$ cat src/rtl/fetch_unit.sv
// fetch_unit: program counter and instruction-fetch stage of the single-cycle
// RV32I core. It owns the PC, requests instructions from a memory that may
// insert wait states, and forms the next PC from the decode path's select,
// Ecall and Ebreak outputs. EBREAK halts the stage. ECALL and misaligned
// control-flow targets redirect to a fixed trap vector.
module fetch_unit #(
    parameter int              XLEN     = 32,
    parameter logic [XLEN-1:0] RESET_PC = XLEN'(32'h0000_0000),
    parameter logic [XLEN-1:0] TRAP_VEC = XLEN'(32'h0000_0100)
) (
    input  logic            clk,
    input  logic            reset,
    input  logic [1:0]      PCSrc,
    input  logic [XLEN-1:0] PCTarget,
    input  logic [XLEN-1:0] ALUResult,
    input  logic            Ecall,
    input  logic            Ebreak,
    input  logic            Resume,
    output logic            ImemReq,
    output logic [XLEN-1:0] ImemAddr,
    input  logic [31:0]     ImemRdata,
    input  logic            ImemReady,
    output logic [31:0]     Instr,
    output logic [XLEN-1:0] PC,
    output logic [XLEN-1:0] PCPlus4,
    output logic            InstrValid,
    output logic [XLEN-1:0] EPC,
    output logic [1:0]      TrapCause,
    output logic            Halted
);

    // addi x0, x0, 0: decode sees this whenever no real instruction is present
    localparam logic [31:0] NOP_INSTR = 32'h0000_0013;

    localparam logic [1:0] SEL_PLUS4  = 2'b00;
    localparam logic [1:0] SEL_TARGET = 2'b01;
    localparam logic [1:0] SEL_JALR   = 2'b10;

    localparam logic [1:0] CAUSE_NONE      = 2'b00;
    localparam logic [1:0] CAUSE_ECALL     = 2'b01;
    localparam logic [1:0] CAUSE_MISALIGN  = 2'b10;

    typedef enum logic [1:0] {
        ST_IDLE  = 2'b00,
        ST_FETCH = 2'b01,
        ST_HALT  = 2'b10
    } state_t;

    state_t          state_reg;
    state_t          state_next;

    logic [XLEN-1:0] pc_reg;
    logic [XLEN-1:0] pc_next;
    logic [XLEN-1:0] epc_reg;
    logic [XLEN-1:0] epc_next;
    logic [1:0]      cause_reg;
    logic [1:0]      cause_next;

    logic [XLEN-1:0] pc_plus4;
    logic [XLEN-1:0] candidate_pc;
    logic            redirect_sel;
    logic            misaligned;
    logic            commit;
    logic            imem_req;
    logic            instr_valid;
    logic            halted;

    // The instruction commits in the cycle memory answers a live request;
    // every decision that depends on decode outputs is qualified by this.
    assign commit = (state_reg == ST_FETCH) && ImemReady;

    // FSM state register; reset wins over every other input
    always_ff @(posedge clk) begin
        if (reset) begin
            state_reg <= ST_IDLE;
        end else begin
            state_reg <= state_next;
        end
    end

    // FSM next state: one idle cycle after reset, halt on a committed EBREAK
    always_comb begin
        state_next = state_reg;
        case (state_reg)
            ST_IDLE: begin
                state_next = ST_FETCH;
            end
            ST_FETCH: begin
                if (commit && Ebreak) begin
                    state_next = ST_HALT;
                end
            end
            ST_HALT: begin
                if (Resume) begin
                    state_next = ST_FETCH;
                end
            end
            default: begin
                state_next = ST_IDLE;
            end
        endcase
    end

    // FSM outputs: request only while fetching, valid only on a memory response
    always_comb begin
        imem_req    = 1'b0;
        instr_valid = 1'b0;
        halted      = 1'b0;
        case (state_reg)
            ST_FETCH: begin
                imem_req    = 1'b1;
                instr_valid = ImemReady;
            end
            ST_HALT: begin
                halted = 1'b1;
            end
            default: begin
                imem_req    = 1'b0;
            end
        endcase
    end

    // Candidate next PC selected by the decode path; JALR drops bit 0 before
    // the alignment check so only a bad bit 1 can trap on that path.
    always_comb begin
        pc_plus4     = pc_reg + XLEN'(4);
        candidate_pc = pc_plus4;
        redirect_sel = 1'b0;
        case (PCSrc)
            SEL_TARGET: begin
                candidate_pc = PCTarget;
                redirect_sel = 1'b1;
            end
            SEL_JALR: begin
                candidate_pc = ALUResult & ~XLEN'(1);
                redirect_sel = 1'b1;
            end
            default: begin
                candidate_pc = pc_plus4;
                redirect_sel = 1'b0;
            end
        endcase
        misaligned = redirect_sel && (candidate_pc[1:0] != 2'b00);
    end

    // PC / EPC / cause update; priority EBREAK > ECALL > misaligned > normal.
    // Nothing moves during wait states, and HALT only advances on Resume.
    always_comb begin
        pc_next    = pc_reg;
        epc_next   = epc_reg;
        cause_next = cause_reg;
        if (commit) begin
            if (Ebreak) begin
                pc_next = pc_reg;
            end else if (Ecall) begin
                epc_next   = pc_reg;
                cause_next = CAUSE_ECALL;
                pc_next    = TRAP_VEC;
            end else if (misaligned) begin
                epc_next   = pc_reg;
                cause_next = CAUSE_MISALIGN;
                pc_next    = TRAP_VEC;
            end else begin
                pc_next = candidate_pc;
            end
        end else if ((state_reg == ST_HALT) && Resume) begin
            pc_next = pc_plus4;
        end
    end

    // Architectural registers of the stage
    always_ff @(posedge clk) begin
        if (reset) begin
            pc_reg    <= RESET_PC;
            epc_reg   <= '0;
            cause_reg <= CAUSE_NONE;
        end else begin
            pc_reg    <= pc_next;
            epc_reg   <= epc_next;
            cause_reg <= cause_next;
        end
    end

    assign ImemReq    = imem_req;
    assign ImemAddr   = pc_reg;
    assign InstrValid = instr_valid;
    assign Instr      = instr_valid ? ImemRdata : NOP_INSTR;
    assign PC         = pc_reg;
    assign PCPlus4    = pc_plus4;
    assign EPC        = epc_reg;
    assign TrapCause  = cause_reg;
    assign Halted     = halted;

    // SEL_PLUS4 is the default arm above; kept named for readability
    logic unused_sel;
    assign unused_sel = (PCSrc == SEL_PLUS4);

endmodule
$ cat config.mk
export PLATFORM = asap7
export DESIGN_NAME = fetch_unit
export DESIGN_NICKNAME = d
export VERILOG_FILES = /design/src/rtl/fetch_unit.sv
export SDC_FILE = /design/constraint.sdc
export NUM_CORES = 1
export LEC_CHECK = 0
export ABC_AREA = 1
export ABC_CLOCK_PERIOD_IN_PS = 460
export BUFFER_PORTS_ARGS = -buffer_cell BUFx2_ASAP7_75t_R
export CORE_ASPECT_RATIO = 0.75
export CORE_MARGIN = 3
export CORE_UTILIZATION = 30
export CORNER = WC
export CTS_CLUSTER_DIAMETER = 5
export DETAILED_ROUTE_END_ITERATION = 7
export PLACE_DENSITY = 0.55
export SETUP_SLACK_MARGIN = 2.0
export SKIP_LAST_GASP = 1
export SLEW_MARGIN = 0
export SYNTH_ARGS = -nofsm -noshare
export SYNTH_HDL_FRONTEND = slang
export SYNTH_SLANG_ARGS = --single-unit
$ cat constraint.sdc
# times in ps, capacitances in fF
create_clock -name clk -period 460 [get_ports clk]
set_clock_uncertainty 20 [all_clocks]
set_input_delay 92 -clock clk [delete_from_list [all_inputs] [get_ports clk]]
set_output_delay 92 -clock clk [all_outputs]
set_load 1 [all_outputs]
==> results of run 1 <==
layout by cell type (no fill, tap or decap), types with 9 or more instances in the layout:
master | synthesis | routed
OA21x2 | 82 | 82
BUFx4 | 0 | 9
AND2x2 | 10 | 9
BUFx3 | 7 | 73
NAND2x2 | 5 | 12
DFFHQNx1 | 68 | 68
XOR2x2 | 19 | 19
NOR2x1 | 52 | 49
OAI21x1 | 51 | 51
INVx2 | 9 | 13
BUFx6f | 1 | 21
AO21x1 | 44 | 43
AO22x1 | 21 | 21
AOI21x1 | 28 | 28
BUFx2 | 67 | 307
INVx1 | 99 | 90
AND3x1 | 35 | 34
NAND2x1 | 53 | 46
report_power, final:
| group | internal, mW | total (mW) | leakage [nW] | switching [mW] |
|---|---|---|---|---|
| sequential | 0.147 | 0.153 | 177 | 0.00516 |
| combinational | 0.0717 | 0.137 | 1540 | 0.0634 |
| clock | 0.0690 | 0.124 | 41.7 | 0.0550 |
worst paths after layout:
| check | endpoint | slack (ps) | cells past startpoint |
|---|---|---|---|
| setup reg to reg | ImemAddr[15] | -20 | 12 |
| setup / recovery | PCPlus4[25] | -106 | 8 |
| hold / removal | state_reg[1] | 18 | 3 |
| hold reg to reg | TrapCause[0] | 78 | 2 |
timing repair:
action | CTS | global route
endpoints found under the setup margin | 65 | 128
pin swaps | 24 | 27
endpoints found under the hold margin | 0 | 0
cloned | 3 | 2
setup buffers | 15 | 26
gates resized for setup | 82 | 77
routing by layer:
metal / global-route usage [%] / wire length [microns]
M7: 0 / 0
M6: 0 / 0
M5: 3.567 / 246
M4: 6.048 / 487
M3: 11.16 / 1110
M2: 14.69 / 1115
metrics by stage:
step	hold WS, ps	power (mW)
2_1_floorplan	74.49	0.2321
3_3_place_gp	77.53	0.2793
3_5_place_dp	77.68	0.2797
4_1_cts	14.14	0.4097
5_1_grt	10.98	0.4283
6_report	18.33	0.4136
logic make-up after synthesis:
kind of cell | Yosys count | share of synthesized area (%)
simple gates | 175 | 21.33
xor+xnor | 19 | 4.046
compound gates | 236 | 34.01
buf+inv | 184 | 14.29
flops | 68 | 26.33
area by class of cell:
cell class | instances | area share, %
repair buffers | 409 | 30.93
clock buffers | 13 | 1.802
multi-input cells | 430 | 41.59
flip-flops and latches | 68 | 18.02
inverters | 108 | 4.717
well taps | 98 | 2.597
clock inverters | 3 | 0.2385
repair inverters | 1 | 0.1060
worst register-to-register path, stage delays in order (launching register included):
cell and delay [ps]:
DFFHQNx1 98, NOR2x2 38, NAND2x2 39, NOR2x2 28, NAND2x2 35, BUFx3 35
XOR2x2 42, INVx2 16, BUFx3 25, BUFx3 22, AO21x1 28, NAND2x1 16
AOI21x1 18
==> metrics.md, run 1 <==
| Metric | Value |
|---|---|
| Setup WS pre-CTS | `-11.80 ps` |
| Final Critical Period | `~570 ps` |
| Synthesis-stage register bit count | `68` |
| Via Count | `approximately 7200` |
| Pre-Repair DR Iteration Count | `4` |
| Max-slew violations | `0` |
| DPL Wire Length | `~2500 microns` |
| Vias per std cell | `between 6 and 7` |
| Area contributors post-synth | `DFFHQNx1 (26%), OA21x2 (11%), OAI21x1 (7.9%), BUFx2 (6.5%), NAND2x1 (6.2%)` |
| Area fraction of the dominant cell type after synthesis | `26.33%` |
| Failing checks | `negative setup slack` |
| Clk buf depth | `2` |
| DRC violations left | `0` |
| Critical path's slowest cell | `DFFHQNx1` |
| Clock latency at the later pin of the worst-skew pair | `between 90 and 100 ps` |
| Final Util | `between 40% and 50%` |
| Maximum vdd drop | `between 1500 and 2000 uV` |
| Leakage | `roughly 1800 nW` |
| Violation count after the first detailed-route iteration | `about 110` |
| Sink Count | `a little under 70` |
| Mapped Cells | `approximately 700` |
| Port-buffer cells | `~270` |
| Largest net degree at the start of global routing | `31` |
| Critical path launch point type | `flop` |
| Critical path origin | `ImemAddr[9]` |
| Ys flop type | `DFFHQNx1` |
| Power Dens Cells | `3759 nW/um^2` |
| Io pins | `~270` |
| Diode count | `0` |
| Placed cell area | `around 100 sq um` |
| Tcrit/Tclk final | `123.1%` |
| Reg clk slew, reported paths | `roughly 38 ps` |
| Grt total ovfl | `0` |
| Slew at the pin closest to its max-slew limit | `171.2 ps` |
| Largest stage delay, worst path | `between 100 and 150 ps` |
| CTS Buf Count | `9` |
| Gp weighted congestion | `~0.55` |
| Reg2reg start | `ImemAddr[3]` |
| YS warnings | `1` |
| Core ar. | `~240 sq um` |
| Status | `finished, violations left` |
| Root buffer cell | `BUFx4` |
| Post-route ant nets | `0` |
| Top post-synthesis cells by count | `INVx1 (99), OA21x2 (82), DFFHQNx1 (68), BUFx2 (67), NAND2x1 (53)` |
| Starting Density | `between 30% and 40%` |
| CP Capture Type | `output pin` |
| Hold Path Class | `in2reg` |
| TritonCTS clock tree | `built` |
| Die area | `about 480 sq um` |
| Post-Synthesis Cell Area | `between 70 and 80 sq um` |
| Global-route wire length before repair | `between 4000 and 5000 microns` |
| Gr usage total | `7.103%` |
| Final nets | `roughly 1100` |
| Die X | `between 20 and 25 microns` |
| FMAX | `~1800 MHz` |
| CTS H-tree depth | `3` |
| Max-Cap Viols | `0` |
| Final setup TNS | `-2906 ps` |
| Fin cells | `approximately 1100` |
| Final hold vios | `0` |
| Drt wl/cell | `approximately 2.6 microns` |
| Routed Wire Length | `around 3000 microns` |
| Die height | `19.72 microns` |
| Data arrival, critical path | `454 ps` |
| Layout area overhead | `46.09%` |
| Setup ws final | `-106.3 ps` |
| Setup CP Type | `reg2out` |
| Dpl cells | `around 1100` |
| Critical Path Fanout Max | `6` |
| RSZ-0062 raised after global routing | `yes` |
| Syn Nets | `between 700 and 800` |
| Yosys cell types | `26` |
| Register area | `19.83 sq um` |
| FILL cells | `between 1000 and 1500` |
| Critical path buffers and inverters | `2` |
| Cell area after layout | `110.0 sq um` |
| FFs w/ async S/R, synth | `0%` |
| Worst path required time | `348 ps` |
| Final setup fails | `approximately 50` |
| CP delay by family, top | `simple AND/OR/NAND/NOR gates` |
| Vias in the first global route | `6635` |
| Layout cell share with drive strength beyond 1 | `between 50 and 60%` |
| CTS Hold Buffers Added | `0` |
| Worst path cell trace | `NOR2x1 -> NAND2x1 -> NOR2x2 -> NAND2x2 -> OR2x2 -> NAND2x1 -> INVx1 -> BUFx3` |
| Multi-input gate area | `around 46 sq um` |
| Average cell area after synthesis | `roughly 0.11 sq um` |
| Synth area leader | `DFFHQNx1` |
| Most frequent cell after synthesis | `INVx1` |
| Seq/Total Area, Yosys | `a little over a quarter` |
| Hold Path Origin | `Resume` |
| Std-Cell Rows | `49` |
| Slew Limit Headroom | `between 40% and 50%` |
| Critical Path Most Common Cell | `NAND2x1` |
No activity file was read; power rests on OpenSTA's default activity.
==> inputs of run 2 (changes only) <==
--- a/config.mk
+++ b/config.mk
@@ -8,13 +8,15 @@
 export ABC_AREA = 1
 export ABC_CLOCK_PERIOD_IN_PS = 460
 export BUFFER_PORTS_ARGS = -buffer_cell BUFx2_ASAP7_75t_R
+export CELL_PAD_IN_SITES_DETAIL_PLACEMENT = 1
+export CELL_PAD_IN_SITES_GLOBAL_PLACEMENT = 2
 export CORE_ASPECT_RATIO = 0.75
 export CORE_MARGIN = 3
-export CORE_UTILIZATION = 30
+export CORE_UTILIZATION = 25
 export CORNER = WC
 export CTS_CLUSTER_DIAMETER = 5
 export DETAILED_ROUTE_END_ITERATION = 7
-export PLACE_DENSITY = 0.55
+export PLACE_DENSITY = 0.75
 export SETUP_SLACK_MARGIN = 2.0
 export SKIP_LAST_GASP = 1
 export SLEW_MARGIN = 0
==> metrics.md, run 2 (synthesized netlist as in run 1, its figures left out) <==
| Metric | Value |
|---|---|
| Worst Hold Depth | `3` |
| Setup CP Type | `reg2out` |
| Core ar. | `~300 sq um` |
| Reg clk slew, reported paths | `roughly 35 ps` |
| CTS Buf Count | `9` |
| Setup WS pre-CTS | `-12.57 ps` |
| Vias per std cell | `about 6.4` |
| Grt total ovfl | `0` |
| Die height | `roughly 21 microns` |
| Maximum vdd drop | `between 1000 and 1500 uV` |
| Clock latency at the later pin of the worst-skew pair | `a little over 90 ps` |
| Root buffer cell | `BUFx4` |
| Largest net degree at the start of global routing | `30` |
| Overall power | `~0.39 mW` |
| Uppermost routed layer | `M5` |
| Reg2Reg Depth | `10` |
| R2R Path End | `ImemAddr[25]` |
| Final nets | `roughly 1100` |
| Hold Path Origin | `Resume` |
| M3 routed WL | `1291 microns` |
| Io pins | `269` |
| CTS Hold Buffers Added | `0` |
| Commonest non-fill, non-tap cell in the layout | `BUFx2` |
| Gr usage total | `6.745%` |
| Gp weighted congestion | `between 0.5 and 0.6` |
| FILL cells | `1985` |
| Port-buffer cells | `between 200 and 300` |
| Wire length on M4 | `roughly 380 microns` |
| Pre-Repair DR Iteration Count | `4` |
| Power Dens Cells | `3488 nW/um^2` |
| Drt wl/cell | `about 2.8 microns` |
| Sink Count | `68` |
| Std-Cell Rows | `between 50 and 60` |
| Reg2reg start | `state_reg[1]` |
| Starting Density | `25.86%` |
| Final Critical Period | `between 500 and 600 ps` |
| Die X | `between 20 and 30 microns` |
| Data arrival, critical path | `approximately 460 ps` |
| Layout area overhead | `47.23%` |
| Worst path required time | `348 ps` |
| Critical path launch point type | `flop` |
| Routed Wire Length | `3238 microns` |
| Leakage | `between 1500 and 2000 nW` |
| Via Count | `7378` |
| Diode count | `0` |
| DRC violations left | `0` |
| Violation count after the first detailed-route iteration | `70` |
| Slew at the pin closest to its max-slew limit | `between 150 and 200 ps` |
| Post-route ant nets | `0` |
| Final setup fails | `59` |
| Die area | `around 550 sq um` |
| Critical Path Fanout Max | `6` |
| Hold endpoint | `state_reg[1]` |
| Failing checks | `negative setup slack` |
| Max-Cap Viols | `0` |
| Global-route wire length before repair | `approximately 4400 microns` |
| FMAX | `about 1800 MHz` |
| Layout cell share with drive strength beyond 1 | `57.65%` |
| Clk buf depth | `2` |
| Status | `finished, violations left` |
| Tcrit/Tclk final | `123.7%` |
| Vias in the first global route | `6975` |
| DPL Wire Length | `2695 microns` |
| Final hold slack | `22.56 ps` |
| Final hold vios | `0` |
| CTS H-tree depth | `3` |
| R2R setup slack | `-6 ps` |
| Wl on M2 | `around 1200 microns` |
| Slew Limit Headroom | `between 40% and 50%` |
| RSZ-0062 raised after global routing | `yes` |
| Setup ws final | `-108.9 ps` |
| CP Capture Type | `output pin` |
| TritonCTS clock tree | `built` |
| Hold Path Class | `in2reg` |
| Max-slew violations | `0` |
| Highest-count cells in the layout ignoring fill and taps | `BUFx2 (303), INVx1 (86), BUFx3 (83), OA21x2 (82), DFFHQNx1 (68)` |
==> run 2: repair_timing <==
item,CTS,global route
resized for setup,65,108
setup buffers,29,29
cloned,3,4
endpoints found under the setup margin,67,112
pin swaps,41,58
==> run 2: power breakdown <==
| group | switching (mW) | internal, mW |
|---|---|---|
| registers | 0.00508 | 0.147 |
| clock network | 0.0546 | 0.0407 |
| logic | 0.0647 | 0.0726 |
==> run 2: cell type report <==
type / instances / area, sq um / share of cell area [%]
clock buffers: 11 / 1.196 / 1.078
clock inverters: 5 / 0.4228 / 0.3813
inverters: 108 / 5.220 / 4.707
multi-input cells: 430 / 45.71 / 41.22
flip-flops and latches: 68 / 19.83 / 17.88
well taps: 108 / 3.149 / 2.840
repair buffers: 423 / 35.31 / 31.84
repair inverters: 1 / 0.05832 / 0.05259
==> run 2: metal layers <==
| layer | vias up | GRT usage, % |
|---|---|---|
| M2 | 3874 | 13.84 |
| M4 | 209 | 3.925 |
| M1 | 2898 | - |
| M7 | - | 0 |
| M3 | 397 | 11.24 |
| M6 | 0 | 0 |
| M5 | 0 | 4.529 |
==> run 2: worst max-delay path by stage <==
stage	endpoint	slack, ps	start
6_report	PCPlus4[22]	-109	ImemAddr[9]
3_5_place_dp	PCPlus4[31]	-13	ImemAddr[3]
2_1_floorplan	PCPlus4[31]	-1	ImemAddr[2]
4_1_cts	PCPlus4[31]	-113	ImemAddr[3]
3_3_place_gp	PCPlus4[31]	-13	ImemAddr[3]
5_1_grt	PCPlus4[22]	-135	ImemAddr[9]
==> run 2: worst max-delay path: stages, from the launching register on <==
cell	delay (ps)
DFFHQNx1	104
NOR2x1	40
NAND2x1	37
NOR2x2	40
NAND2x2	43
OAI21x1	25
OAI21x1	22
INVx1	19
BUFx3	30
==> run 2: through the flow <==
step | TNS, ps | instance area [sq um] | instances | utilization, %
global placement | -35.59 | 99.98 | 1080 | 34.32
finish | -2797 | 110.9 | 1154 | 38.07
floorplan | -1.413 | 75.38 | 682 | -
global route | -4169 | 110.9 | 1154 | 38.07
CTS | -3007 | 106.0 | 1128 | 36.39
detailed placement | -54.74 | 99.98 | 1080 | 34.32
==> inputs of run 3 (changes only) <==
--- a/config.mk
+++ b/config.mk
@@ -12,11 +12,12 @@
 export CELL_PAD_IN_SITES_GLOBAL_PLACEMENT = 2
 export CORE_ASPECT_RATIO = 0.75
 export CORE_MARGIN = 3
-export CORE_UTILIZATION = 25
+export CORE_UTILIZATION = 26
 export CORNER = WC
+export CTS_BUF_LIST = BUFx2_ASAP7_75t_R
 export CTS_CLUSTER_DIAMETER = 5
 export DETAILED_ROUTE_END_ITERATION = 7
-export PLACE_DENSITY = 0.75
+export PLACE_DENSITY = 0.78
 export SETUP_SLACK_MARGIN = 2.0
 export SKIP_LAST_GASP = 1
 export SLEW_MARGIN = 0
==> metrics.md, run 3 (synthesized netlist as in run 1, its figures left out) <==
| Metric | Value |
|---|---|
| Status | `finished, violations left` |
| Failing checks | `negative setup slack` |
| Reg2Reg Depth | `11` |
| Slew at the pin closest to its max-slew limit | `between 150 and 200 ps` |
| Die area | `532.0 sq um` |
| Port-buffer cells | `approximately 270` |
| Largest net degree at the start of global routing | `30` |
| Final Util | `between 40 and 50%` |
| Via Count | `approximately 7600` |
| Drt wl/cell | `approximately 2.9 microns` |
| RSZ-0062 raised after global routing | `yes` |
| Diode count | `0` |
| Final nets | `around 1200` |
| Io pins | `about 270` |
| Layout area overhead | `52.40%` |
| Violation count after the first detailed-route iteration | `slightly below 80` |
| Grt total ovfl | `0` |
| CTS H-tree depth | `3` |
| Setup ws final | `-125.4 ps` |
| Hold Path Origin | `reset` |
| Final Critical Period | `between 500 and 600 ps` |
| Gr usage total | `around 7%` |
| Worst Hold Depth | `3` |
| Die height | `between 20 and 25 microns` |
| Critical path launch point type | `flop` |
| Root buffer cell | `BUFx2` |
| Critical Path Fanout Max | `5` |
| Routed Wire Length | `3396 microns` |
| Std-Cell Rows | `53` |
| Wire length on M4 | `between 300 and 400 microns` |
| Highest-count cells in the layout ignoring fill and taps | `BUFx2 (307), BUFx3 (97), OA21x2 (82), INVx1 (70), DFFHQNx1 (68)` |
| CTS Buf Count | `9` |
| Global-route wire length before repair | `about 4500 microns` |
| Reg clk slew, reported paths | `between 60 and 70 ps` |
| Maximum vdd drop | `around 1100 uV` |
| Tcrit/Tclk final | `127.3%` |
| DPL Wire Length | `roughly 2700 microns` |
| Clock latency at the later pin of the worst-skew pair | `around 100 ps` |
| Sequential share of power | `40.4%` |
| Sink Count | `68` |
| TritonCTS clock tree | `built` |
| Vias in the first global route | `between 6000 and 7000` |
| Combinational group share of total power | `39.2%` |
| R2R setup slack | `-29 ps` |
| Worst path required time | `348 ps` |
| Pre-Repair DR Iteration Count | `3` |
| Uppermost routed layer | `M5` |
| Max-Cap Viols | `0` |
| Wl on M2 | `1306 microns` |
| CP Capture Type | `output pin` |
| Data arrival, critical path | `about 470 ps` |
| Clk buf depth | `2` |
| Hold Path Class | `in2reg` |
| Final setup fails | `96` |
| Vias per std cell | `6.486` |
| R2R Path End | `ImemAddr[21]` |
| Max-slew violations | `0` |
| Hold endpoint | `state_reg[0]` |
| Commonest non-fill, non-tap cell in the layout | `BUFx2` |
| FMAX | `1708 MHz` |
| Leakage | `~1900 nW` |
| DRC violations left | `0` |
| Reg2reg start | `ImemAddr[9]` |
| Placed cell area | `about 100 sq um` |
| Setup CP Type | `reg2out` |
| M3 routed WL | `~1400 microns` |
| Power Dens Cells | `approximately 3300 nW/um^2` |
| Cell area after layout | `about 110 sq um` |
| Switching part of the total power | `33.98%` |
| Gp weighted congestion | `between 0.5 and 0.6` |
| Layout cell share with drive strength beyond 1 | `around 60%` |
| Die X | `between 20 and 30 microns` |
| Final hold vios | `0` |
| Post-route ant nets | `0` |
| P_sw | `0.1282 mW` |
| Internal | `about 0.25 mW` |
| Core ar. | `280.5 sq um` |
| Slew Limit Headroom | `between 40 and 50%` |
| Starting Density | `26.85%` |
| Clock power frac | `just over 20%` |
[run 3: worst max-delay path by stage]
stage,start,end,slack (ps),cells after the start
after CTS,ImemAddr[3],PCPlus4[31],-129,8
final,ImemAddr[13],PCPlus4[31],-125,8
after floorplan,ImemAddr[2],PCPlus4[31],-1,7
after global routing,ImemAddr[7],PCPlus4[28],-157,8
after global placement,PCSrc[0],ImemAddr[7],-19,10
after detailed placement,PCSrc[0],ImemAddr[10],-23,10
[run 3: final cells by class]
| type | count | area [sq um] |
|---|---|---|
| fillers | 1908 | 165.7 |
| multi-input cells | 431 | 45.65 |
| repair buffers | 448 | 39.32 |
| flip-flops and latches | 68 | 19.83 |
| inverters | 108 | 5.599 |
| well taps | 106 | 3.091 |
| clock buffers | 10 | 0.7290 |
| clock inverters | 6 | 0.4811 |
| repair inverters | 1 | 0.08748 |
[run 3: power by group through the flow]
stage / logic, mW / clock network (mW) / registers [mW]
floorplan: 0.0731 / 0 / 0.159
global placement: 0.122 / 0 / 0.158
detailed placement: 0.123 / 0 / 0.158
CTS: 0.133 / 0.0783 / 0.152
global route: 0.156 / 0.0830 / 0.153
finish: 0.148 / 0.0770 / 0.152
[run 3: metal layers]
metal | track usage, % | up-vias
M1 | - | 2952
M2 | 14.58 | 4071
M3 | 11.46 | 429
M4 | 4.279 | 189
M5 | 4.689 | 0
M6 | 0 | 0
M7 | 0 | -
[run 3: worst max-delay path, cell delays in order, from the launching register on]
cell      delay (ps)
DFFHQNx1         105
NOR2x1            38
NAND2x1           37
NOR2x1            29
NAND2x2           36
NOR2x1            24
XOR2x2            59
INVx2             12
BUFx3             27
[run 3: timing repair]
item / CTS / global route
setup buffers: 28 / 46
hold buffers: 1 / 1
endpoints found under the hold margin: 1 / 1
endpoints found under the setup margin: 76 / 163
pin swaps: 38 / 73
gates resized for setup: 96 / 165
cloned: 3 / 11
[run 3: through the flow]
| stage | cells | power [mW] | setup slack, ps | setup TNS [ps] | hold WS [ps] |
|---|---|---|---|---|---|
| final | 1178 | 0.3772 | -125.4 | -3945 | 19.20 |
| after floorplan | 682 | 0.2321 | -1.413 | -1.413 | 74.49 |
| after global routing | 1178 | 0.3924 | -156.8 | -6515 | 3.435 |
| after detailed placement | 1083 | 0.2812 | -23.25 | -274.8 | 77.96 |
| after global placement | 1083 | 0.2803 | -18.97 | -155.1 | 77.04 |
| after CTS | 1130 | 0.3633 | -128.9 | -4458 | 4.881 |
